This design was run with modified .lib files in place of the original ASAP7 PDK's. Gate delays, capacitances and power were changed (see the excerpt below), so these are not the results of the original ASAP7. The PDK's .lef, .gds and wire RC files are unchanged.

--- config.mk ---
export PLATFORM = asap7
export DESIGN_NAME = ps2_key_frontend
export DESIGN_NICKNAME = d
export VERILOG_FILES = /design/src/rtl/ps2_key_frontend.sv
export SDC_FILE = /design/constraint.sdc
export NUM_CORES = 1
export LEC_CHECK = 0
export ABC_AREA = 1
export BUFFER_PORTS_ARGS = -buffer_cell BUFx4_ASAP7_75t_R
export CAP_MARGIN = 5
export CORE_MARGIN = 1.2
export CORE_UTILIZATION = 50
export CORNER = TC
export DETAILED_ROUTE_END_ITERATION = 7
export PLACE_DENSITY = 0.78
export SLEW_MARGIN = 10
export SYNTH_ARGS = -nofsm -noshare
export SYNTH_HDL_FRONTEND = slang
export SYNTH_SLANG_ARGS = --single-unit
export TC_NLDM_LIB_FILES = /design/modified/asap7sc7p5t_AO_RVT_TT_nldm_211120.lib /design/modified/asap7sc7p5t_INVBUF_RVT_TT_nldm_220122.lib /design/modified/asap7sc7p5t_OA_RVT_TT_nldm_211120.lib /design/modified/asap7sc7p5t_SIMPLE_RVT_TT_nldm_211120.lib /design/modified/asap7sc7p5t_SEQ_RVT_TT_nldm_220123.lib
--- constraint.sdc ---
# times in ps, capacitances in fF
create_clock -name clk -period 695 [get_ports clk]
set_clock_uncertainty 10 [all_clocks]
set_input_delay 104.25 -clock clk [delete_from_list [all_inputs] [get_ports clk]]
set_output_delay 104.25 -clock clk [all_outputs]
set_load 1 [all_outputs]
--- src/rtl/ps2_key_frontend.sv ---
// PS/2 keyboard front end: synchronises the bus, receives and validates 11-bit
// frames, and decodes Set-2 make/break/E0 sequences into a held-key state.
module ps2_key_frontend #(
    parameter int TIMEOUT = 50000
) (
    input  logic       clk,
    input  logic       resetn,
    input  logic       ps2_clk,
    input  logic       ps2_data,
    output logic [7:0] scancode,
    output logic       extended,
    output logic       light,
    output logic [7:0] num,
    output logic       frame_err
);

    localparam int WD_W = ($clog2(TIMEOUT + 1) > 16) ? $clog2(TIMEOUT + 1) : 16;
    localparam logic [WD_W-1:0] WD_MAX = WD_W'(TIMEOUT);

    typedef enum logic [1:0] {S_IDLE, S_EXT, S_BRK, S_EXT_BRK} state_t;

    logic [2:0]      r_clk_s, r_dat_s;
    logic [3:0]      r_bitcnt;
    logic [10:0]     r_frame;
    logic            r_done;
    logic [WD_W-1:0] r_idle;
    logic            r_byte_vld;
    logic [7:0]      r_byte;
    state_t          r_state;

    logic   w_fall, w_bit, w_ok, w_ignore;
    logic   w_do_make, w_do_brk, w_ext;
    state_t w_nxt;

    // Index 0 is the first synchroniser stage; falling edge seen between stages 2 and 3.
    always_ff @(posedge clk or negedge resetn) begin
        if (!resetn) begin
            r_clk_s <= 3'b111;
            r_dat_s <= 3'b111;
        end else begin
            r_clk_s <= {r_clk_s[1:0], ps2_clk};
            r_dat_s <= {r_dat_s[1:0], ps2_data};
        end
    end

    assign w_fall = ~r_clk_s[1] & r_clk_s[2];
    assign w_bit  = r_dat_s[2];

    always_ff @(posedge clk or negedge resetn) begin
        if (!resetn) begin
            r_bitcnt <= 4'd0;
            r_frame  <= 11'd0;
            r_done   <= 1'b0;
            r_idle   <= '0;
        end else begin
            r_done <= 1'b0;
            if (w_fall) begin
                r_idle  <= '0;
                r_frame <= {w_bit, r_frame[10:1]};
                if (r_bitcnt == 4'd10) begin
                    r_bitcnt <= 4'd0;
                    r_done   <= 1'b1;
                end else begin
                    r_bitcnt <= r_bitcnt + 4'd1;
                end
            end else if (r_idle != WD_MAX) begin
                r_idle <= r_idle + 1'b1;
            end else if (r_bitcnt != 4'd0) begin
                r_bitcnt <= 4'd0;
            end
        end
    end

    // Frame is LSB-first: [0]=start, [8:1]=data, [9]=odd parity, [10]=stop.
    assign w_ok = ~r_frame[0] & r_frame[10] & (^r_frame[9:1]);

    always_ff @(posedge clk or negedge resetn) begin
        if (!resetn) begin
            r_byte_vld <= 1'b0;
            r_byte     <= 8'h00;
            frame_err  <= 1'b0;
        end else begin
            r_byte_vld <= r_done & w_ok;
            frame_err  <= r_done & ~w_ok;
            if (r_done) r_byte <= r_frame[8:1];
        end
    end

    assign w_ignore = (r_byte == 8'hAA) || (r_byte == 8'hFA) || (r_byte == 8'hEE) ||
                      (r_byte == 8'hFE) || (r_byte == 8'h00);

    always_comb begin
        w_nxt     = r_state;
        w_do_make = 1'b0;
        w_do_brk  = 1'b0;
        w_ext     = 1'b0;
        if (r_byte_vld) begin
            unique case (r_state)
                S_IDLE: begin
                    if (r_byte == 8'hE0)      w_nxt = S_EXT;
                    else if (r_byte == 8'hF0) w_nxt = S_BRK;
                    else if (!w_ignore)       w_do_make = 1'b1;
                end
                S_EXT: begin
                    w_ext = 1'b1;
                    if (r_byte == 8'hF0)      w_nxt = S_EXT_BRK;
                    else if (r_byte == 8'hE0) w_nxt = S_EXT;
                    else if (!w_ignore) begin
                        w_do_make = 1'b1;
                        w_nxt     = S_IDLE;
                    end
                end
                S_BRK: begin
                    w_do_brk = 1'b1;
                    w_nxt    = S_IDLE;
                end
                S_EXT_BRK: begin
                    w_do_brk = 1'b1;
                    w_ext    = 1'b1;
                    w_nxt    = S_IDLE;
                end
                default: w_nxt = S_IDLE;
            endcase
        end
    end

    // A make of the key already held is typematic repeat and is dropped.
    always_ff @(posedge clk or negedge resetn) begin
        if (!resetn) begin
            r_state  <= S_IDLE;
            scancode <= 8'h00;
            extended <= 1'b0;
            light    <= 1'b0;
            num      <= 8'h00;
        end else begin
            r_state <= w_nxt;
            if (w_do_make && !(light && r_byte == scancode && w_ext == extended)) begin
                scancode <= r_byte;
                extended <= w_ext;
                light    <= 1'b1;
                num      <= num + 8'd1;
            end else if (w_do_brk && r_byte == scancode && w_ext == extended) begin
                light <= 1'b0;
            end
        end
    end

endmodule
--- asap7_excerpts/config.mk ---
# From asap7/config.mk (excerpt)
# The design's config.mk overrides what is set with ?=.
export DONT_USE_CELLS          = *x1p*_ASAP7* *xp*_ASAP7*
export DONT_USE_CELLS          += SDF* ICG*
export IO_PLACER_H             ?= M4
export IO_PLACER_V             ?= M5
export MIN_ROUTING_LAYER       ?= M2
export MIN_CLK_ROUTING_LAYER   ?= M4
export MAX_ROUTING_LAYER       ?= M7
--- asap7_excerpts/tech.lef ---
# From asap7/lef/asap7_tech_1x_201209.lef (excerpt)
LAYER M2
  TYPE ROUTING ;
  DIRECTION HORIZONTAL ;
  WIDTH 0.018 ;
  PITCH 0.045 0.036 ;
END M2
LAYER M3
  TYPE ROUTING ;
  DIRECTION VERTICAL ;
  PITCH 0.036 ;
  WIDTH 0.018 ;
END M3
LAYER M4
  TYPE ROUTING ;
  DIRECTION HORIZONTAL ;
  PITCH 0.048 ;
  WIDTH 0.024 ;
END M4
LAYER M5
  TYPE ROUTING ;
  DIRECTION VERTICAL ;
  PITCH 0.048 ;
  WIDTH 0.024 ;
END M5
LAYER M6
  TYPE ROUTING ;
  DIRECTION HORIZONTAL ;
  PITCH 0.064 ;
  WIDTH 0.032 ;
END M6
LAYER M7
  TYPE ROUTING ;
  DIRECTION VERTICAL ;
  PITCH 0.064 ;
  WIDTH 0.032 ;
  TYPE ROUTING ;
  DIRECTION VERTICAL ;
END M7
# From asap7/lef/asap7sc7p5t_28_R_1x_220121a.lef (excerpt)
SITE asap7sc7p5t
  CLASS CORE ;
  SIZE 0.054 BY 0.270 ;
END asap7sc7p5t
--- asap7_excerpts/setRC.tcl ---
# From asap7/setRC.tcl (excerpt)
# Resistance in kohm and capacitance in fF, per um of wire. Final timing uses extracted values instead.
set_layer_rc -layer M2 -resistance 4.62311E-02 -capacitance 1.84542E-01
set_layer_rc -layer M3 -resistance 3.63251E-02 -capacitance 1.53955E-01
set_layer_rc -layer M4 -resistance 2.03083E-02 -capacitance 1.89434E-01
set_layer_rc -layer M5 -resistance 1.93005E-02 -capacitance 1.71593E-01
set_layer_rc -layer M6 -resistance 1.18619E-02 -capacitance 1.76146E-01
set_layer_rc -layer M7 -resistance 1.25311E-02 -capacitance 1.47030E-01
set_wire_rc -signal -resistance 3.23151E-02 -capacitance 1.73323E-01
set_wire_rc -clock -resistance 5.13971E-02 -capacitance 1.44549E-01
--- asap7_excerpts/modified/cells.lib ---
/* Modified .lib (not the original ASAP7 values) */
/* Excerpt of the modified library that the flow read. It holds, for a selection of cell families,
   the type with the most total area after synthesis of the first run. It also covers part of the
   worst setup path after layout of the first run. Delay tables are given for some arcs of that
   path, cut to the rows and columns near its slews and loads. Of an arc's conditions, only those
   that set its delay on the path are kept. The other tables are samples, cut to their first index
   points. Units and nominal conditions, the same in each file, are given once. Everything else is
   left out. */
/* /design/modified/asap7sc7p5t_AO_RVT_TT_nldm_211120.lib (modified) */
library (asap7sc7p5t_AO_RVT_TT_nldm_211120) {
  delay_model : table_lookup;
  capacitive_load_unit (1,ff);
  leakage_power_unit : "1pW";
  time_unit : "1ps";
  voltage_unit : "1V";
  input_threshold_pct_fall : 50;
  input_threshold_pct_rise : 50;
  nom_voltage : 0.7;
  output_threshold_pct_fall : 50;
  output_threshold_pct_rise : 50;
  slew_lower_threshold_pct_fall : 10;
  slew_lower_threshold_pct_rise : 10;
  slew_upper_threshold_pct_fall : 90;
  slew_upper_threshold_pct_rise : 90;
  lu_table_template (delay_template_7x7_x1) {
    variable_1 : input_net_transition;
    variable_2 : total_output_net_capacitance;
  }
  cell (AO21x1_ASAP7_75t_R) {
    area : 0.08748;
    leakage_power () {
      value : 120.12;
    }
    pin (Y) {
      direction : output;
      function : "(A1 * A2) + (B)";
      max_capacitance : 46.08;
      timing () {
        related_pin : "A1";
        timing_sense : positive_unate;
        timing_type : combinational;
        cell_rise (delay_template_7x7_x1) {
          index_1 ("5, 10");
          index_2 ("0.72, 1.44");
          values ( \
            "22.0453, 26.3723", \
            "23.5102, 27.835" \
          );
        }
      }
    }
    pin (A1) {
      direction : input;
      capacitance : 0.711712;
    }
    pin (A2) {
      direction : input;
      capacitance : 0.729626;
    }
    pin (B) {
      direction : input;
      capacitance : 0.730543;
    }
  }
}
/* /design/modified/asap7sc7p5t_INVBUF_RVT_TT_nldm_220122.lib (modified) */
library (asap7sc7p5t_INVBUF_RVT_TT_nldm_211120) {
  lu_table_template (delay_template_7x7_x1) {
    variable_1 : input_net_transition;
    variable_2 : total_output_net_capacitance;
  }
  power_lut_template (power_template_7x7_x1) {
    variable_1 : input_transition_time;
    variable_2 : total_output_net_capacitance;
  }
  cell (BUFx2_ASAP7_75t_R) {
    area : 0.0729;
    leakage_power () {
      value : 156.89;
    }
    pin (Y) {
      direction : output;
      function : "A";
      max_capacitance : 92.16;
      timing () {
        related_pin : "A";
        timing_sense : positive_unate;
        timing_type : combinational;
        cell_rise (delay_template_7x7_x1) {
          index_1 ("5, 10");
          index_2 ("1.44, 2.88, 5.76");
          values ( \
            "14.2255, 17.0106, 22.0294", \
            "15.7187, 18.4453, 23.5561" \
          );
        }
      }
    }
    pin (A) {
      direction : input;
      capacitance : 0.486194;
    }
  }
  cell (INVx1_ASAP7_75t_R) {
    area : 0.04374;
    leakage_power () {
      value : 45.0197;
    }
    pin (Y) {
      direction : output;
      function : "!A";
      max_capacitance : 46.08;
      timing () {
        related_pin : "A";
        timing_sense : negative_unate;
        timing_type : combinational;
        cell_rise (delay_template_7x7_x1) {
          index_1 ("5, 10, 20");
          index_2 ("0.72, 1.44, 2.88");
          values ( \
            "4.90408, 6.98729, 11.0586", \
            "6.17655, 8.24729, 12.2922", \
            "8.23117, 10.8407, 15.0269" \
          );
        }
      }
      internal_power () {
        related_pin : "A";
        rise_power (power_template_7x7_x1) {
          index_1 ("5, 10, 20");
          index_2 ("0.72, 1.44, 2.88");
          values ( \
            "0.0765929, 0.0785969, 0.0799508", \
            "0.0732293, 0.0751199, 0.0756989", \
            "0.07205, 0.0732451, 0.0756208" \
          );
        }
      }
    }
    pin (A) {
      direction : input;
      capacitance : 0.52074;
    }
  }
}
/* /design/modified/asap7sc7p5t_OA_RVT_TT_nldm_211120.lib (modified) */
library (asap7sc7p5t_OA_RVT_TT_nldm_211120) {
  lu_table_template (delay_template_7x7_x1) {
    variable_1 : input_net_transition;
    variable_2 : total_output_net_capacitance;
  }
  cell (OAI21x1_ASAP7_75t_R) {
    area : 0.11664;
    leakage_power () {
      value : 77.0468;
    }
    pin (Y) {
      direction : output;
      function : "(!A1 * !A2) + (!B)";
      max_capacitance : 46.08;
      timing () {
        related_pin : "A2";
        timing_sense : negative_unate;
        timing_type : combinational;
        cell_rise (delay_template_7x7_x1) {
          index_1 ("5, 10, 20, 40");
          index_2 ("23.04, 46.08");
          values ( \
            "68.7114, 131.909", \
            "69.6866, 132.903", \
            "71.6759, 134.886", \
            "75.5461, 138.49" \
          );
        }
      }
    }
    pin (A1) {
      direction : input;
      capacitance : 1.31263;
    }
    pin (A2) {
      direction : input;
      capacitance : 1.12395;
    }
    pin (B) {
      direction : input;
      capacitance : 1.47581;
    }
  }
}
/* /design/modified/asap7sc7p5t_SIMPLE_RVT_TT_nldm_211120.lib (modified) */
library (asap7sc7p5t_SIMPLE_RVT_TT_nldm_211120) {
  lu_table_template (delay_template_7x7_x1) {
    variable_1 : input_net_transition;
    variable_2 : total_output_net_capacitance;
  }
  power_lut_template (power_template_7x7_x1) {
    variable_1 : input_transition_time;
    variable_2 : total_output_net_capacitance;
  }
  cell (AND3x1_ASAP7_75t_R) {
    area : 0.08748;
    leakage_power () {
      value : 97.7372;
    }
    pin (Y) {
      direction : output;
      function : "(A * B * C)";
      max_capacitance : 46.08;
      timing () {
        related_pin : "A";
        timing_sense : positive_unate;
        timing_type : combinational;
        cell_rise (delay_template_7x7_x1) {
          index_1 ("5, 10, 20");
          index_2 ("0.72, 1.44, 2.88");
          values ( \
            "26.0648, 30.5659, 38.2635", \
            "27.6068, 32.1642, 39.7734", \
            "31.0175, 35.4438, 43.128" \
          );
        }
      }
    }
    pin (A) {
      direction : input;
      capacitance : 0.60155;
    }
    pin (B) {
      direction : input;
      capacitance : 0.564075;
    }
    pin (C) {
      direction : input;
      capacitance : 0.563336;
    }
  }
  cell (NAND2x1_ASAP7_75t_R) {
    area : 0.08748;
    leakage_power () {
      value : 61.1278;
    }
    pin (Y) {
      direction : output;
      function : "(!A) + (!B)";
      max_capacitance : 46.08;
      timing () {
        related_pin : "A";
        timing_sense : negative_unate;
        timing_type : combinational;
        cell_rise (delay_template_7x7_x1) {
          index_1 ("5, 10, 20");
          index_2 ("0.72, 1.44, 2.88");
          values ( \
            "12.0374, 15.4759, 22.1824", \
            "14.0273, 17.5786, 24.2628", \
            "18.2708, 21.7552, 28.5222" \
          );
        }
      }
      internal_power () {
        related_pin : "B";
        rise_power (power_template_7x7_x1) {
          index_1 ("5, 10");
          index_2 ("0.72, 1.44, 2.88");
          values ( \
            "0.116337, 0.120965, 0.124713", \
            "0.11176, 0.115386, 0.11958" \
          );
        }
      }
    }
    pin (A) {
      direction : input;
      capacitance : 1.0892;
    }
    pin (B) {
      direction : input;
      capacitance : 1.08936;
    }
  }
  cell (NOR2x1_ASAP7_75t_R) {
    area : 0.08748;
    leakage_power () {
      value : 68.1121;
    }
    pin (Y) {
      direction : output;
      function : "(!A * !B)";
      max_capacitance : 46.08;
      timing () {
        related_pin : "A";
        timing_sense : negative_unate;
        timing_type : combinational;
        cell_rise (delay_template_7x7_x1) {
          index_1 ("5, 10");
          index_2 ("0.72, 1.44");
          values ( \
            "12.3449, 16.0767", \
            "14.3448, 18.1061" \
          );
        }
      }
    }
    pin (A) {
      direction : input;
      capacitance : 1.22166;
    }
    pin (B) {
      direction : input;
      capacitance : 1.24096;
    }
  }
  cell (OR2x2_ASAP7_75t_R) {
    area : 0.08748;
    pin (Y) {
      direction : output;
      function : "(A) + (B)";
      max_capacitance : 92.16;
      timing () {
        related_pin : "A";
        timing_sense : positive_unate;
        timing_type : combinational;
        cell_fall (delay_template_7x7_x1) {
          index_1 ("10, 20");
          index_2 ("1.44, 2.88, 5.76");
          values ( \
            "21.7065, 24.7192, 29.7265", \
            "23.9971, 27.0116, 32.0156" \
          );
        }
      }
    }
    pin (A) {
      direction : input;
      capacitance : 0.526986;
    }
    pin (B) {
      direction : input;
      capacitance : 0.541595;
    }
  }
  cell (OR3x1_ASAP7_75t_R) {
    area : 0.08748;
    leakage_power () {
      value : 56.3083;
    }
    pin (Y) {
      direction : output;
      function : "(A) + (B) + (C)";
      max_capacitance : 46.08;
    }
    pin (A) {
      direction : input;
      capacitance : 0.615169;
    }
    pin (B) {
      direction : input;
      capacitance : 0.575184;
    }
    pin (C) {
      direction : input;
      capacitance : 0.575482;
    }
  }
  cell (OR4x1_ASAP7_75t_R) {
    area : 0.10206;
    pin (Y) {
      direction : output;
      function : "(A) + (B) + (C) + (D)";
      max_capacitance : 46.08;
      timing () {
        related_pin : "A";
        timing_sense : positive_unate;
        timing_type : combinational;
        cell_fall (delay_template_7x7_x1) {
          index_1 ("10, 20");
          index_2 ("0.72, 1.44");
          values ( \
            "28.6391, 32.2204", \
            "30.6896, 34.2789" \
          );
        }
      }
    }
    pin (A) {
      direction : input;
      capacitance : 0.620022;
    }
    pin (B) {
      direction : input;
      capacitance : 0.573929;
    }
    pin (C) {
      direction : input;
      capacitance : 0.569688;
    }
    pin (D) {
      direction : input;
      capacitance : 0.589921;
    }
  }
  cell (TIEHIx1_ASAP7_75t_R) {
    area : 0.04374;
    leakage_power () {
      value : 0.955748;
    }
    pin (H) {
      direction : output;
      function : "1";
    }
  }
  cell (XOR2x1_ASAP7_75t_R) {
    area : 0.17496;
    pin (Y) {
      direction : output;
      function : "(A * !B) + (!A * B)";
      max_capacitance : 46.08;
      timing () {
        related_pin : "A";
        timing_sense : positive_unate;
        timing_type : combinational;
        when : "!B";
        cell_rise (delay_template_7x7_x1) {
          index_1 ("80, 160, 320");
          index_2 ("0.72, 1.44");
          values ( \
            "38.1222, 41.613", \
            "47.8823, 51.5018", \
            "59.996, 63.9155" \
          );
        }
        cell_fall (delay_template_7x7_x1) {
          index_1 ("40, 80, 160");
          index_2 ("0.72, 1.44, 2.88");
          values ( \
            "35.9669, 38.2838, 42.1955", \
            "43.8195, 46.3103, 50.4081", \
            "55.2315, 57.9441, 62.3285" \
          );
        }
      }
    }
    pin (A) {
      direction : input;
      capacitance : 1.8228;
    }
    pin (B) {
      direction : input;
      capacitance : 1.8271;
    }
  }
  cell (XOR2x2_ASAP7_75t_R) {
    area : 0.16038;
    leakage_power () {
      value : 169.899;
    }
    pin (Y) {
      direction : output;
      function : "(A * !B) + (!A * B)";
      max_capacitance : 92.16;
    }
    pin (A) {
      direction : input;
      capacitance : 1.105;
    }
    pin (B) {
      direction : input;
      capacitance : 1.16644;
    }
  }
}
/* /design/modified/asap7sc7p5t_SEQ_RVT_TT_nldm_220123.lib (modified) */
library (asap7sc7p5t_SEQ_RVT_TT_nldm_220123) {
  lu_table_template (delay_template_7x7) {
    variable_1 : input_net_transition;
    variable_2 : total_output_net_capacitance;
  }
  power_lut_template (passive_power_template_7x1) {
    variable_1 : input_transition_time;
  }
  cell (DFFASRHQNx1_ASAP7_75t_R) {
    area : 0.37908;
    leakage_power () {
      value : 216.416;
    }
    pin (QN) {
      direction : output;
      function : "IQN";
      max_capacitance : 46.08;
      timing () {
        related_pin : "CLK";
        timing_sense : non_unate;
        timing_type : rising_edge;
        cell_fall (delay_template_7x7) {
          index_1 ("20, 40");
          index_2 ("5.76, 11.52, 23.04");
          values ( \
            "65.1607, 81.5928, 111.061", \
            "69.4711, 85.915, 115.36" \
          );
        }
      }
    }
    pin (CLK) {
      direction : input;
      capacitance : 0.439754;
      internal_power () {
        when : "(!D * !RESETN * !SETN * !QN)";
        rise_power (passive_power_template_7x1) {
          index_1 ("5, 10");
          values ( \
            "0.240313, 0.237697" \
          );
        }
      }
    }
    pin (D) {
      direction : input;
      capacitance : 0.533595;
    }
    pin (RESETN) {
      direction : input;
      capacitance : 0.7028;
    }
    pin (SETN) {
      direction : input;
      capacitance : 1.02548;
    }
    ff (IQN,IQNN) {
      clear : "!SETN";
      clocked_on : "CLK";
      next_state : "!D";
      preset : "!RESETN";
    }
  }
}
Results with the modified .lib:
**After elaboration in Yosys (flattened, before gate mapping)**

Index checks and enable logic that the tools add are counted.
Widths: inputs -> output; s select.

- Add/sub/neg operators: 3
- Multipliers: 0
- Divide/modulo/power cells: 0
- Order comparisons: 0
- Equality and inequality tests: 16
- Shift-type cells: 0
- Multiplexer cells: 27
- Bitwise operators: 8
- Reduce and logical (&&, ||, !) cells: 21

Operators by type and width:

| kind | number |
|---|---|
| $eq 8x8->1 const B | 6 |
| $mux 16 | 2 |
| $add 16x1->16 const B | 1 |
| $mux 4 | 4 |
| $ne 16x16->1 const B | 1 |
| $mux 1 | 14 |
| $mux 2 | 5 |
| $reduce_xor 9->1 | 1 |
| $add 8x1->8 const B | 1 |
| $eq 8x8->1 | 1 |
| $logic_not 8->1 | 1 |
| $pmux 2 s3 | 1 |
| $reduce_bool 2->1 | 3 |
| $and 1x1->1 | 5 |
| $logic_and 1x1->1 | 5 |
| $add 4x1->4 const B | 1 |
| $eq 2x2->1 const B | 2 |
| $eq 4x4->1 const B | 1 |
| $logic_or 1x1->1 | 4 |
| $ne 4x4->1 const B | 1 |
| $reduce_bool 4->1 | 1 |
| $reduce_or 2->1 | 2 |
| $ne 3x3->1 const B | 1 |
| $not 1->1 | 3 |
| 8 further kinds | 8 |

- Register bits after elaboration: 68
- Latch bits: 0
- Memory bits (writable): 0
- ROM bits: 0
- Input port bits: 4
- Output and inout port bits: 19
- Memories: 0

**Depth between registers and ports, before layout**

Gate-level depths: netlist of the first run.

- Depth after elaboration: 12
- Gate-level depth with buffers: 12

**Worst setup path before layout of the first run**

OpenSTA, ideal clock, no wires.

- Path kind: register to register
- From: reg r_byte[4]
- To: reg scancode[4]
- Setup time: 14.0 ps
- Arrival time: 219.7 ps
- Setup slack: 451.4 ps
- Cell stages (with the launch flop): 10
- Buffers on the path: 1
- Period minus slack after synthesis: 243.6 ps
- Path through: DFFASRHQNx1 > INVx1 > NAND2x1 > OA211x2 > NAND2x1 > OR2x2 > OAI21x1 > BUFx12f > NAND2x1 > OA21x2

- Word-level cells in the longest chain between the ends: 11

Ends and longest elaborated chain:

| element | RTL line | RTL |
|---|---|---|
| from (decl) | 28 | `logic [7:0] r_byte;` |
| from (signal assigned) | 85 | `if (r_done) r_byte <= r_frame[8:1];` |
| $eq 8x8->1 | 89 | `assign w_ignore = (r_byte == 8'hAA) \|\| (r_byte == 8'hFA) \|\| (r_byte == 8'hEE) \|\|` |
| $logic_or 1x1->1 (3 in a row) | 89 |  |
| $logic_or 1x1->1 | 90 | `(r_byte == 8'hFE) \|\| (r_byte == 8'h00);` |
| $mux 1 | 102, 108 |  |
| $mux 1 (on tied branches) | 107, 101 |  |
| $mux 1 (on tied branches) | 106, 100 |  |
| $pmux 1 s2 | 98 | `unique case (r_state)` |
| $mux 1 | 97 | `if (r_byte_vld) begin` |
| $logic_and 1x1->1 | 137 | `if (w_do_make && !(light && r_byte == scancode && w_ext == extended)) begin` |
| to (signal assigned) | 138 | `scancode <= r_byte;` |
| to (decl) | 10 | `output logic [7:0] scancode,` |

Several ways; a longest one is shown, not always the timed one.
A chain may end at the register's enable or synchronous reset.

**Worst setup path after layout of the first run**

- From: reg r_byte[5]
- To: reg num[0]

- Word-level cells in the longest chain between the ends: 11

Ends and longest elaborated chain:

| element | RTL line | RTL |
|---|---|---|
| $eq 8x8->1 | 89 |  |
| $logic_or 1x1->1 (3 in a row) | 89 |  |
| $logic_or 1x1->1 | 90 |  |
| $mux 1 | 102, 108 |  |
| $mux 1 (on tied branches) | 107, 101 |  |
| $mux 1 (on tied branches) | 106, 100 |  |
| $pmux 1 s2 | 98 |  |
| $mux 1 | 97 |  |
| $logic_and 1x1->1 (*) | 137 |  |
| to (signal assigned) | 141 | `num <= num + 8'd1;` |
| to (decl) | 13 | `output logic [7:0] num,` |

Every way passes the cells marked *; elsewhere a longest branch is shown, timed or not.

**Cells and area after synthesis of the first run, for the excerpt's cell types**

Instances and area:

| cell type | number | total area (sq um) |
|---|---|---|
| DFFASRHQNx1 | 68 | 25.777 |
| NAND2x1 | 57 | 4.986 |
| INVx1 | 98 | 4.287 |
| OAI21x1 | 35 | 4.082 |
| OR3x1 | 35 | 3.062 |
| AO21x1 | 21 | 1.837 |
| NOR2x1 | 12 | 1.050 |
| XOR2x2 | 6 | 0.962 |
| BUFx2 | 12 | 0.875 |
| OR4x1 | 8 | 0.816 |
| OR2x2 | 6 | 0.525 |
| XOR2x1 | 3 | 0.525 |
| AND3x1 | 5 | 0.437 |
| TIEHIx1 | 1 | 0.044 |
| types not in the excerpt (14) | 59 | 6.940 |
| total | 426 | 56.206 |

**Worst setup path after layout of the first run, arc by arc**

With extracted wires. A load is pins plus wire; the timer also models wire resistance, so a delay can differ from the table's value at that load.

- Path kind: register to register
- Clock arrival at the launching flip-flop: 50.2 ps

Arc by arc:

| cell type | arc | transitions | input wire delay (ps) | input slew (ps) | load capacitance (fF) | cell delay (ps) |
|---|---|---|---|---|---|---|
| DFFASRHQNx1 | CLK -> QN | rise -> fall | 0.0 | 27.8 | 6.99 | 70.2 |
| XOR2x1 | A -> Y | fall -> fall | 0.4 | 50.6 | 0.71 | 38.0 |
| OR4x1 | A -> Y | fall -> fall | 0.1 | 19.9 | 0.76 | 30.8 |
| OR2x2 | A -> Y | fall -> fall | 0.1 | 12.4 | 1.79 | 23.0 |
| OAI21x1 | A2 -> Y | fall -> rise | 0.1 | 11.0 | 37.77 | 102.9 |
| XOR2x1 | A -> Y | rise -> rise | 12.1 | 254.1 | 0.63 | 54.5 |

- Arrival time: 382.3 ps
- Data required time: 719.7 ps
- Setup slack: 337.3 ps

Results with the modified .lib:
==> results of run 1 <==
[area by class of cell]
| cell class | count | share of cell area |
|---|---|---|
| repair buffers | 22 | 0.0353 |
| well taps | 76 | 0.0349 |
| inverters | 102 | 0.0718 |
| clock buffers | 12 | 0.0252 |
| multi-input cells | 235 | 0.375 |
| tie cells | 68 | 0.0468 |
| flip-flops and latches | 68 | 0.406 |
| clock inverters | 4 | 0.00550 |
[layer usage]
| layer | vias up | track usage |
|---|---|---|
| M5 | 0 | 0.0174 |
| M1 | 1411 | - |
| M6 | 0 | 0 |
| M7 | - | 0 |
| M3 | 152 | 0.133 |
| M4 | 11 | 0.0200 |
| M2 | 1947 | 0.136 |
[power breakdown]
part	total [W]	switching [W]	internal [W]
sequential	0.000107	0.0000214	0.0000859
combinational	0.0000767	0.0000475	0.0000291
clock	0.0000704	0.0000413	0.0000292
[placed cells by master, fill, tap and decap left out, types with 3 or more instances in the layout]
cell type,synthesis,routed
AND3x1,5,5
AO21x1,21,21
BUFx2,12,10
BUFx4,0,22
DFFASRHQNx1,68,68
INVx1,98,98
INVx4,1,3
NAND2x1,57,57
NAND2x2,3,3
NAND3x1,4,4
NOR2x1,12,12
OA211x2,3,3
OA21x2,27,27
OAI21x1,35,35
OAI22x1,5,5
OR2x2,6,6
OR3x1,35,35
OR4x1,8,8
TIEHIx1,1,68
XOR2x1,3,3
XOR2x2,6,6
[worst max path at each step]
| stage | startpoint | to | slack, ps |
|---|---|---|---|
| after detailed placement | r_byte[5] | num[0] | 347 |
| after CTS | r_byte[5] | num[0] | 339 |
| after floorplan | r_byte[4] | scancode[4] | 451 |
| final | r_byte[5] | num[0] | 337 |
| after global placement | r_byte[5] | num[0] | 351 |
| after global routing | r_clk_s[2] | r_frame[10] | 326 |
[registers in the layout, summed over array words and instances (netlist names)]
signal,count
r_state,2
light,1
r_dat_s,3
r_idle,16
extended,1
r_bitcnt,4
frame_err,1
r_done,1
r_frame,11
scancode,8
r_byte,8
r_clk_s,3
r_byte_vld,1
num,8
[per-stage QoR]
step	instances	instance area (um^2)	setup WS, ps	total power [W]	util
3_3_place_gp	571	61.6	351	0.000184	0.570
5_1_grt	587	63.6	326	0.000266	0.588
2_1_floorplan	493	59.1	451	0.000180	-
4_1_cts	587	63.6	339	0.000256	0.588
3_5_place_dp	571	61.6	347	0.000186	0.570
6_report	587	63.6	337	0.000254	0.588
[cell families after synthesis]
family,Yosys count,share of synthesized area
AND/OR/NAND/NOR,133,0.218
other,1,0.000778
XOR/XNOR,11,0.0322
AO/OA/AOI/OAI,91,0.174
flip-flops,68,0.459
buffers and inverters,122,0.116
==> summary.txt, run 1 <==
Worst setup path
  • Critical path peak fanout: 33
  • Cell chain of the critical path: XOR2x1 -> OR4x1 -> OR2x2 -> OAI21x1 -> XOR2x1
  • Slowest cell on the critical path: OAI21x1
  • Worst R2R Path Depth: 5
  • Crit path buffers/inverters: 0
  • WS Path Type: reg2reg
  • Worst Setup Start Kind: flip-flop
  • RR Endpoint: num[0]
  • Worst r2r src: r_byte[5]
  • Critical Path AT: about 380 ps
  • WP data required: between 700 and 800 ps
  • Critical Path Stages: 5
  • Cell family with most CP delay: compound AO/OA/AOI/OAI gates
  • Most used cell, CP: XOR2x1
  • Crit. End Element: flip-flop
  • Register-to-register setup slack: approximately 340 ps
  • CP peak stage delay: around 100 ps

STA
  • Tmin final: 358 ps
  • FMAX: 2800 MHz
  • Final setup fails: 0
  • RSZ-0062 raised after global routing: no
  • Relative slew slack: 0.179
  • Worst Hold Slack: roughly 19 ps
  • Final Cycle Share: 0.515
  • Slew @ Worst Pin: around 260 ps
  • Max Slew Vio Count: 0
  • Final hold violations: 0
  • TNS Setup: 0 ps

Synthesis
  • Area leader, netlist: DFFASRHQNx1
  • Unique masters post-synth: 28
  • Top post-synthesis cells by area: DFFASRHQNx1, NAND2x1, INVx1, OAI21x1, OR3x1
  • Register area share after synthesis: 0.459
  • Most common cell in the netlist: INVx1
  • Mapped cell area: roughly 56 um^2
  • Yosys reg bits: 68
  • Syn. warnings: 1
  • List of most frequent post-synthesis cells: INVx1, DFFASRHQNx1, NAND2x1, OAI21x1, OR3x1
  • Synth top area share: 0.459
  • Primary FF master, synth: DFFASRHQNx1
  • Syn_area_per_cell: approximately 0.13 um^2
  • Ys async rst share: 1.00
  • Synth Instances: 426

Routing
  • Drt pass-1 iters: 4
  • Routed wl M4: between 60 and 70 um
  • Antenna Nets Post-Route: 0
  • Post-route DRC violation count: 0
  • Drt wl/cell: 1.37 um
  • Highest routed metal layer: M5
  • Iter 0 DRT Violations: 130
  • Routed vias/inst: between 5 and 6
  • Final WL: 803 um
  • M3 WL post-DR: 420 um
  • DR vias: ~3500
  • M2 Wirelength: ~310 um

Clock tree
  • CTS tree: built
  • Clock root cell: BUFx2
  • Clock transition at path regs: around 28 ps
  • CTS max path bufs: 2
  • CTS Buf Count: 9
  • Number of clock sinks: between 60 and 70
  • Post_cts resized: 0
  • Hold buffers post-CTS: 0
  • Setup Buffers After CTS: 0
  • CTS H-tree lvls: 3
  • Latest clock arrival within the worst-skew pair: 51 ps

Power and ir drop
  • PwrDens: between 4000 and 5000 mW/mm^2
  • VDD IR max: roughly 1.7 mV
  • Leakage: approximately 35 nW

Layout
  • Share of layout cells above drive strength 1: 0.176
  • Diode count: 0
  • Nets: 510
  • Layout area overhead: 13.1%
  • Register Area: between 20 and 30 um^2
  • Fill cells: between 500 and 600
  • Multi-input gate area: ~24 um^2

Placed design
  • Buffers on Ports: 22
  • GPL Wtd Cong: around 0.55
  • HPWL after detailed placement: roughly 600 um

Run
  • Max_cap viols: 0

Floorplan
  • Io pins: 23
  • Die height: 13.0 um
  • Initial core utilization: 0.520
  • Die Wd: 13.0 um
  • Row count: 38
  • Die Area: around 170 um^2
  • Core Area: 108 um^2

Min path
  • Hold depth: 1
  • Hold Path Origin: r_dat_s[0]
  • Hold Path Class: reg2reg
  • Hold worst-path end: r_dat_s[1]

Status
  • Status: completed

GRT
  • Vias in the first global route: about 3400
  • Largest net degree at the start of global routing: slightly below 70
  • First-pass GRT wire length: between 1000 and 1500 um
  • GRT Total Usage: 0.0629
  • Remaining Overflow, GRT: 0
No activity file was read; power rests on OpenSTA's default activity.
==> run 2, diff against run 1 <==
Settings changed: PLACE_DENSITY 0.78 to 0.81.
Clock period 695 ps to 300 ps, I/O delays scaled along.
Results with the modified .lib:
==> run 2 against run 1 <==
  * Sequential power rose by 130%
  * Global-route usage barely moved
  * Core utilization rose by 0.72 points
  * Critical path depth rose by 4
  * Worst hold slack got worse by 18 ps
  * Count of clock-buffer cells in the layout rose by 2
==> summary.txt, run 2 (same netlist as run 1, synthesis figures left out) <==
Status
  • Status: completed (unchanged)

Floorplan
  • Die height: 13.0 um (unchanged)
  • Die Wd: 13.0 um (unchanged)
  • Row count: 38 (unchanged)
  • Core Area: 108 um^2 (unchanged)
  • Die Area: 169 um^2 (unchanged)
  • Initial core utilization: 0.520 (unchanged)
  • Io pins: 23 (unchanged)

Clock tree
  • CTS max path bufs: 2 (unchanged)
  • Setup Buffers After CTS: 0 (unchanged)
  • Latest clock arrival within the worst-skew pair: 50 ps (was 51 ps)
  • Hold buffers post-CTS: 2 (was 0)
  • Post_cts resized: 0 (unchanged)
  • CTS tree: built (unchanged)
  • Number of clock sinks: 68 (unchanged)
  • Clock root cell: BUFx2 (unchanged)
  • Clock transition at path regs: 30 ps (was 28 ps)
  • CTS H-tree lvls: 3 (unchanged)
  • CTS Buf Count: 9 (unchanged)

Power and ir drop
  • VDD IR max: 3.42 mV (was 1.72 mV)
  • Sw Ratio: 0.424 (was 0.433)
  • Final Power: 0.000589 W (was 0.000254 W)
  • Clock Power Share: 0.274 (was 0.277)
  • Leakage: 37.1 nW (was 35.5 nW)
  • Part of the power in registers: 0.416 (was 0.422)
  • Internal power: 0.000339 W (was 0.000144 W)
  • Switching power: 0.000250 W (was 0.000110 W)
  • Comb pwr share: 0.310 (was 0.301)
  • PwrDens: 9160 mW/mm^2 (was 4000 mW/mm^2)

Worst setup path
  • Critical path peak fanout: 23 (was 33)
  • Cell chain of the critical path: INVx1 -> NAND2x1 -> OA211x2 -> NAND2x1 -> OR2x2 -> OAI21x1 -> BUFx6f -> NAND2x1 -> OA21x2 (was XOR2x1 -> OR4x1 -> OR2x2 -> OAI21x1 -> XOR2x1)
  • Slowest cell on the critical path: DFFASRHQNx1 (was OAI21x1)
  • Worst Setup Start Kind: flip-flop (unchanged)
  • CP peak stage delay: 59 ps (was 103 ps)
  • Critical Path AT: 283 ps (was 382 ps)
  • RR Endpoint: scancode[0] (was num[0])
  • Worst r2r src: r_byte[4] (was r_byte[5])
  • WS Path Type: reg2reg (unchanged)
  • Most used cell, CP: NAND2x1 (was XOR2x1)
  • WP data required: 326 ps (was 720 ps)
  • Worst R2R Path Depth: 9 (was 5)
  • Crit. End Element: flip-flop (unchanged)
  • Register-to-register setup slack: 43 ps (was 337 ps)

Layout
  • Most frequent cells in the layout: INVx1, DFFASRHQNx1, TIEHIx1, NAND2x1 (unchanged)
  • Largest regs: r_idle: 16 flops, r_frame: 11 flops (unchanged)
  • Nets: 519 (was 510)
  • Commonest non-fill, non-tap cell in the layout: INVx1 (unchanged)
  • Share of layout cells above drive strength 1: 0.190 (was 0.176)
  • Most flop-heavy register: r_idle (unchanged)
  • Layout area overhead: 14.5% (was 13.1%)
  • Max reg flops: 16 (unchanged)
  • Diode count: 0 (unchanged)
  • Finished layout cell area: 64.3 um^2 (was 63.6 um^2)

GRT
  • Vias in the first global route: 3467 (was 3360)
  • GRT Total Usage: 0.0631 (was 0.0629)
  • First-pass GRT wire length: 1440 um (was 1420 um)
  • Remaining Overflow, GRT: 0 (unchanged)
  • Largest net degree at the start of global routing: 69 (unchanged)

STA
  • Max Slew Vio Count: 0 (unchanged)
  • Slew @ Worst Pin: 179 ps (was 263 ps)
  • TNS Setup: 0 ps (unchanged)
  • Final Cycle Share: 0.856 (was 0.515)
  • FMAX: 3900 MHz (was 2800 MHz)
  • Relative slew slack: 0.441 (was 0.179)
  • Final setup fails: 0 (unchanged)
  • Tmin final: 257 ps (was 358 ps)
  • Worst Hold Slack: 0.696 ps (was 19.0 ps)
  • Final hold violations: 0 (unchanged)
  • RSZ-0062 raised after global routing: no (unchanged)

Routing
  • Final WL: 817 um (was 803 um)
  • DR vias: 3565 (was 3521)
  • Post-route DRC violation count: 0 (unchanged)
  • Drt wl/cell: 1.37 um (about the same)
  • Drt pass-1 iters: 4 (unchanged)
  • Routed vias/inst: 5.98 (was 6.00)
  • Iter 0 DRT Violations: 70 (was 130)
  • Antenna Nets Post-Route: 0 (unchanged)

Placed design
  • Buffers on Ports: 22 (unchanged)
  • Cell Area, Placed: 62.1 um^2 (was 61.6 um^2)
  • GPL Wtd Cong: 0.532 (was 0.551)
  • HPWL after detailed placement: 624 um (was 608 um)

Run
  • Max_cap viols: 0 (unchanged)

Min path
  • Hold Path Class: in2async (was reg2reg)
==> run 2: cell types whose count changed in the layout (fill, tap and decap cells not counted) <==
cell and delta:
INVx4 -2, BUFx6f +1, INVx5 -1, BUFx4f +1, INVx3 +1, BUFx2 +5, BUFx3 +4
==> run 2: layout make-up <==
| type | instances | area [um^2] |
|---|---|---|
| Clock inverter | 2 | 0.146 |
| Timing Repair Buffer | 31 | 3.03 |
| Sequential cell | 68 | 25.8 |
| Multi-Input combinational cell | 235 | 23.8 |
| Fill cell | 575 | 43.7 |
| Inverter | 102 | 4.56 |
| Tap cell | 76 | 2.22 |
| Clock buffer | 14 | 1.79 |
| Tie cell | 68 | 2.97 |
==> run 2: metrics by stage <==
stage	util	instances	setup WS [ps]
after floorplan	-	493	56.4
after global placement	0.575	576	46.6
after detailed placement	0.575	576	43.8
after CTS	0.594	594	43.5
after global routing	0.596	596	33.6
final	0.596	596	43.3
==> run 2: layer usage <==
metal	global-route usage	vias up	wire, um
M1	-	1430	-
M2	0.134	1977	305
M3	0.141	146	435
M4	0.0162	12	64
M5	0.0147	0	11
M6	0	0	0
M7	0	-	0
==> run 2: power groups by stage <==
stage	registers, W	clock network (W)	logic, W
after floorplan	0.000229	0	0.000189
after global placement	0.000250	0	0.000179
after detailed placement	0.000251	0	0.000182
after CTS	0.000245	0.000164	0.000184
after global routing	0.000248	0.000172	0.000195
final	0.000245	0.000161	0.000183
==> run 2: worst max-delay path by stage <==
| stage | from | to | cells past startpoint |
|---|---|---|---|
| detailed placement | r_byte[5] | num[0] | 6 |
| global route | r_byte[4] | scancode[0] | 9 |
| CTS | r_byte[4] | scancode[1] | 9 |
| finish | r_byte[4] | scancode[0] | 9 |
| floorplan | r_byte[4] | scancode[4] | 9 |
| global placement | r_byte[5] | num[0] | 6 |
==> run 2: critical path, delay by kind of cell, from the launching register on <==
family,cells,cell delay [ps]
and+or+nand+nor,4,67
DFF,1,59
AOI/OAI and AO/OA,3,54
buffers and inverters,2,50
==> run 3, diff against run 2 <==
Settings changed: GPL_ROUTABILITY_DRIVEN set to 0, PLACE_DENSITY 0.81 to 0.78.
Clock period 300 ps to 320 ps, I/O delays scaled along.
Results with the modified .lib:
==> run 3 against run 2 <==
  * Clock power fell by 14%
  * Sequential share of layout area increased by 0.36 points
  * Worst hold slack better by 5.5 ps
  * Flip-flop and latch count unchanged
  * Register-to-register slack about the same
  * Non-clock buffer count decreased by 4
  * Die area did not move
  * Power decreased by 8.7%
  * Combinational power fell by 9%
  * Largest cell class unchanged
  * Maximum frequency is 7.3% lower
==> summary.txt, run 3 (same netlist as run 1, synthesis figures left out) <==
Layout
  • Register Area: 25.8 um^2 (unchanged)
  • Fill cells: 562 (was 575)
  • Finished layout cell area: 63.8 um^2 (was 64.3 um^2)
  • Multi-input gate area: 23.8 um^2 (unchanged)
  • Most frequent cells in the layout: INVx1, DFFASRHQNx1, TIEHIx1, NAND2x1 (unchanged)
  • Most flop-heavy register: r_idle (unchanged)
  • Commonest non-fill, non-tap cell in the layout: INVx1 (unchanged)
  • Final Util: 0.590 (was 0.596)
  • Largest regs: r_idle: 16 flops, r_frame: 11 flops (unchanged)
  • Share of layout cells above drive strength 1: 0.184 (was 0.190)
  • Layout area overhead: 13.5% (was 14.5%)
  • Diode count: 0 (unchanged)
  • Nets: 515 (was 519)
  • Max reg flops: 16 (unchanged)

Floorplan
  • Core Area: 108 um^2 (unchanged)
  • Die Wd: 13.0 um (unchanged)
  • Die height: 13.0 um (unchanged)
  • Io pins: 23 (unchanged)
  • Initial core utilization: 0.520 (unchanged)
  • Die Area: 169 um^2 (unchanged)
  • Row count: 38 (unchanged)

GRT
  • Vias in the first global route: 3367 (was 3467)
  • First-pass GRT wire length: 1450 um (was 1440 um)
  • GRT Total Usage: 0.0637 (was 0.0631)
  • Remaining Overflow, GRT: 0 (unchanged)
  • Largest net degree at the start of global routing: 69 (unchanged)

STA
  • FMAX: 3610 MHz (was 3900 MHz)
  • Final Cycle Share: 0.865 (was 0.856)
  • RSZ-0062 raised after global routing: no (unchanged)
  • TNS Setup: 0 ps (unchanged)
  • Slew @ Worst Pin: 149 ps (was 179 ps)
  • Final setup fails: 0 (unchanged)
  • Tmin final: 277 ps (was 257 ps)
  • Final hold violations: 0 (unchanged)
  • Max Slew Vio Count: 0 (unchanged)
  • Relative slew slack: 0.533 (was 0.441)
  • Setup slack after layout: 43.1 ps (was 43.3 ps)

Worst setup path
  • Crit. End Element: flip-flop (unchanged)
  • Register-to-register setup slack: 43 ps (about the same)
  • Critical path peak fanout: 25 (was 23)
  • WS Path Type: reg2reg (unchanged)
  • Worst Setup Start Kind: flip-flop (unchanged)
  • Critical Path AT: 303 ps (was 283 ps)
  • WP data required: 346 ps (was 326 ps)

Min path
  • Hold Path Class: in2reg (was in2async)

Placed design
  • Buffers on Ports: 22 (unchanged)
  • HPWL after detailed placement: 617 um (was 624 um)
  • Setup WS pre-CTS: 51.6 ps (was 43.8 ps)
  • Cell Area, Placed: 61.9 um^2 (was 62.1 um^2)

Clock tree
  • Clock root cell: BUFx2 (unchanged)
  • Post_cts resized: 0 (unchanged)
  • Clock transition at path regs: 28 ps (was 30 ps)
  • Number of clock sinks: 68 (unchanged)
  • CTS tree: built (unchanged)
  • CTS max path bufs: 2 (unchanged)
  • Latest clock arrival within the worst-skew pair: 49 ps (was 50 ps)
  • CTS Buf Count: 9 (unchanged)
  • CTS H-tree lvls: 3 (unchanged)

Routing
  • M2 Wirelength: 317 um (was 305 um)
  • Antenna Nets Post-Route: 0 (unchanged)
  • Iter 0 DRT Violations: 63 (was 70)
  • DR vias: 3558 (was 3565)
  • Drt pass-1 iters: 2 (was 4)
  • Routed vias/inst: 6.01 (was 5.98)
  • Routed wl M4: 62 um (was 64 um)
  • Highest routed metal layer: M5 (unchanged)
  • Final WL: 828 um (was 817 um)
  • Post-route DRC violation count: 0 (unchanged)
  • M3 WL post-DR: 436 um (was 435 um)
  • Drt wl/cell: 1.40 um (was 1.37 um)

Power and ir drop
  • Leakage: 36.0 nW (was 37.1 nW)
  • VDD IR max: 2.42 mV (was 3.42 mV)
  • Part of the power in registers: 0.434 (was 0.416)
  • Switching power: 0.000236 W (was 0.000250 W)
  • Comb pwr share: 0.310 (about the same)
  • PwrDens: 8440 mW/mm^2 (was 9160 mW/mm^2)
  • Internal power: 0.000302 W (was 0.000339 W)
  • Clock Power Share: 0.256 (was 0.274)
  • Sw Ratio: 0.438 (was 0.424)

Run
  • Max_cap viols: 0 (unchanged)

Status
  • Status: completed (unchanged)
## run 3: repair_timing
action,CTS,global route
hold endpoints to repair,2,0
hold buffers,2,0
setup buffers,0,0
## run 3: worst paths after layout
kind,cells past startpoint,startpoint,endpoint
hold / removal,2,ps2_clk,r_clk_s[0]
max in group asynchronous,1,resetn,r_clk_s[2]
min in group asynchronous,1,resetn,num[4]
setup / recovery,10,r_byte[2],scancode[1]
setup reg to reg,10,r_byte[2],scancode[1]
hold reg to reg,1,r_dat_s[0],r_dat_s[1]
## run 3: final cells by class
class,count,share of cell area
Timing Repair Buffer,27,0.0425
Sequential cell,68,0.404
Multi-Input combinational cell,235,0.374
Inverter,102,0.0716
Tap cell,76,0.0348
Clock buffer,14,0.0238
Clock inverter,2,0.00274
Tie cell,68,0.0466
## run 3: critical path, stage by stage, from the launching register on
cell,delay [ps]
DFFASRHQNx1,75
NAND2x1,35
OR2x2,28
OAI21x1,7
INVx1,8
NAND3x1,13
INVx2,10
OAI21x1,9
BUFx6f,26
NAND2x1,20
OA21x2,17
## run 3: stage by stage
| stage | std cells | power [W] | hold WS, ps |
|---|---|---|---|
| 2_1_floorplan | 493 | 0.000392 | 17.7 |
| 3_3_place_gp | 574 | 0.000400 | 23.6 |
| 3_5_place_dp | 574 | 0.000405 | 24.3 |
| 4_1_cts | 592 | 0.000540 | 4.80 |
| 5_1_grt | 592 | 0.000561 | 1.22 |
| 6_report | 592 | 0.000538 | 6.18 |
## run 3: per-layer routing
layer | up-vias | global-route usage
M2 | 1988 | 0.143
M5 | 0 | 0.0155
M7 | - | 0
M3 | 140 | 0.135
M6 | 0 | 0
M1 | 1420 | -
M4 | 10 | 0.0160
## run 3: power groups by stage
| stage | clock, W | sequential [W] | combinational [W] |
|---|---|---|---|
| 2_1_floorplan | 0 | 0.000214 | 0.000177 |
| 3_3_place_gp | 0 | 0.000237 | 0.000163 |
| 3_5_place_dp | 0 | 0.000239 | 0.000166 |
| 4_1_cts | 0.000140 | 0.000233 | 0.000167 |
| 5_1_grt | 0.000147 | 0.000236 | 0.000178 |
| 6_report | 0.000138 | 0.000234 | 0.000167 |
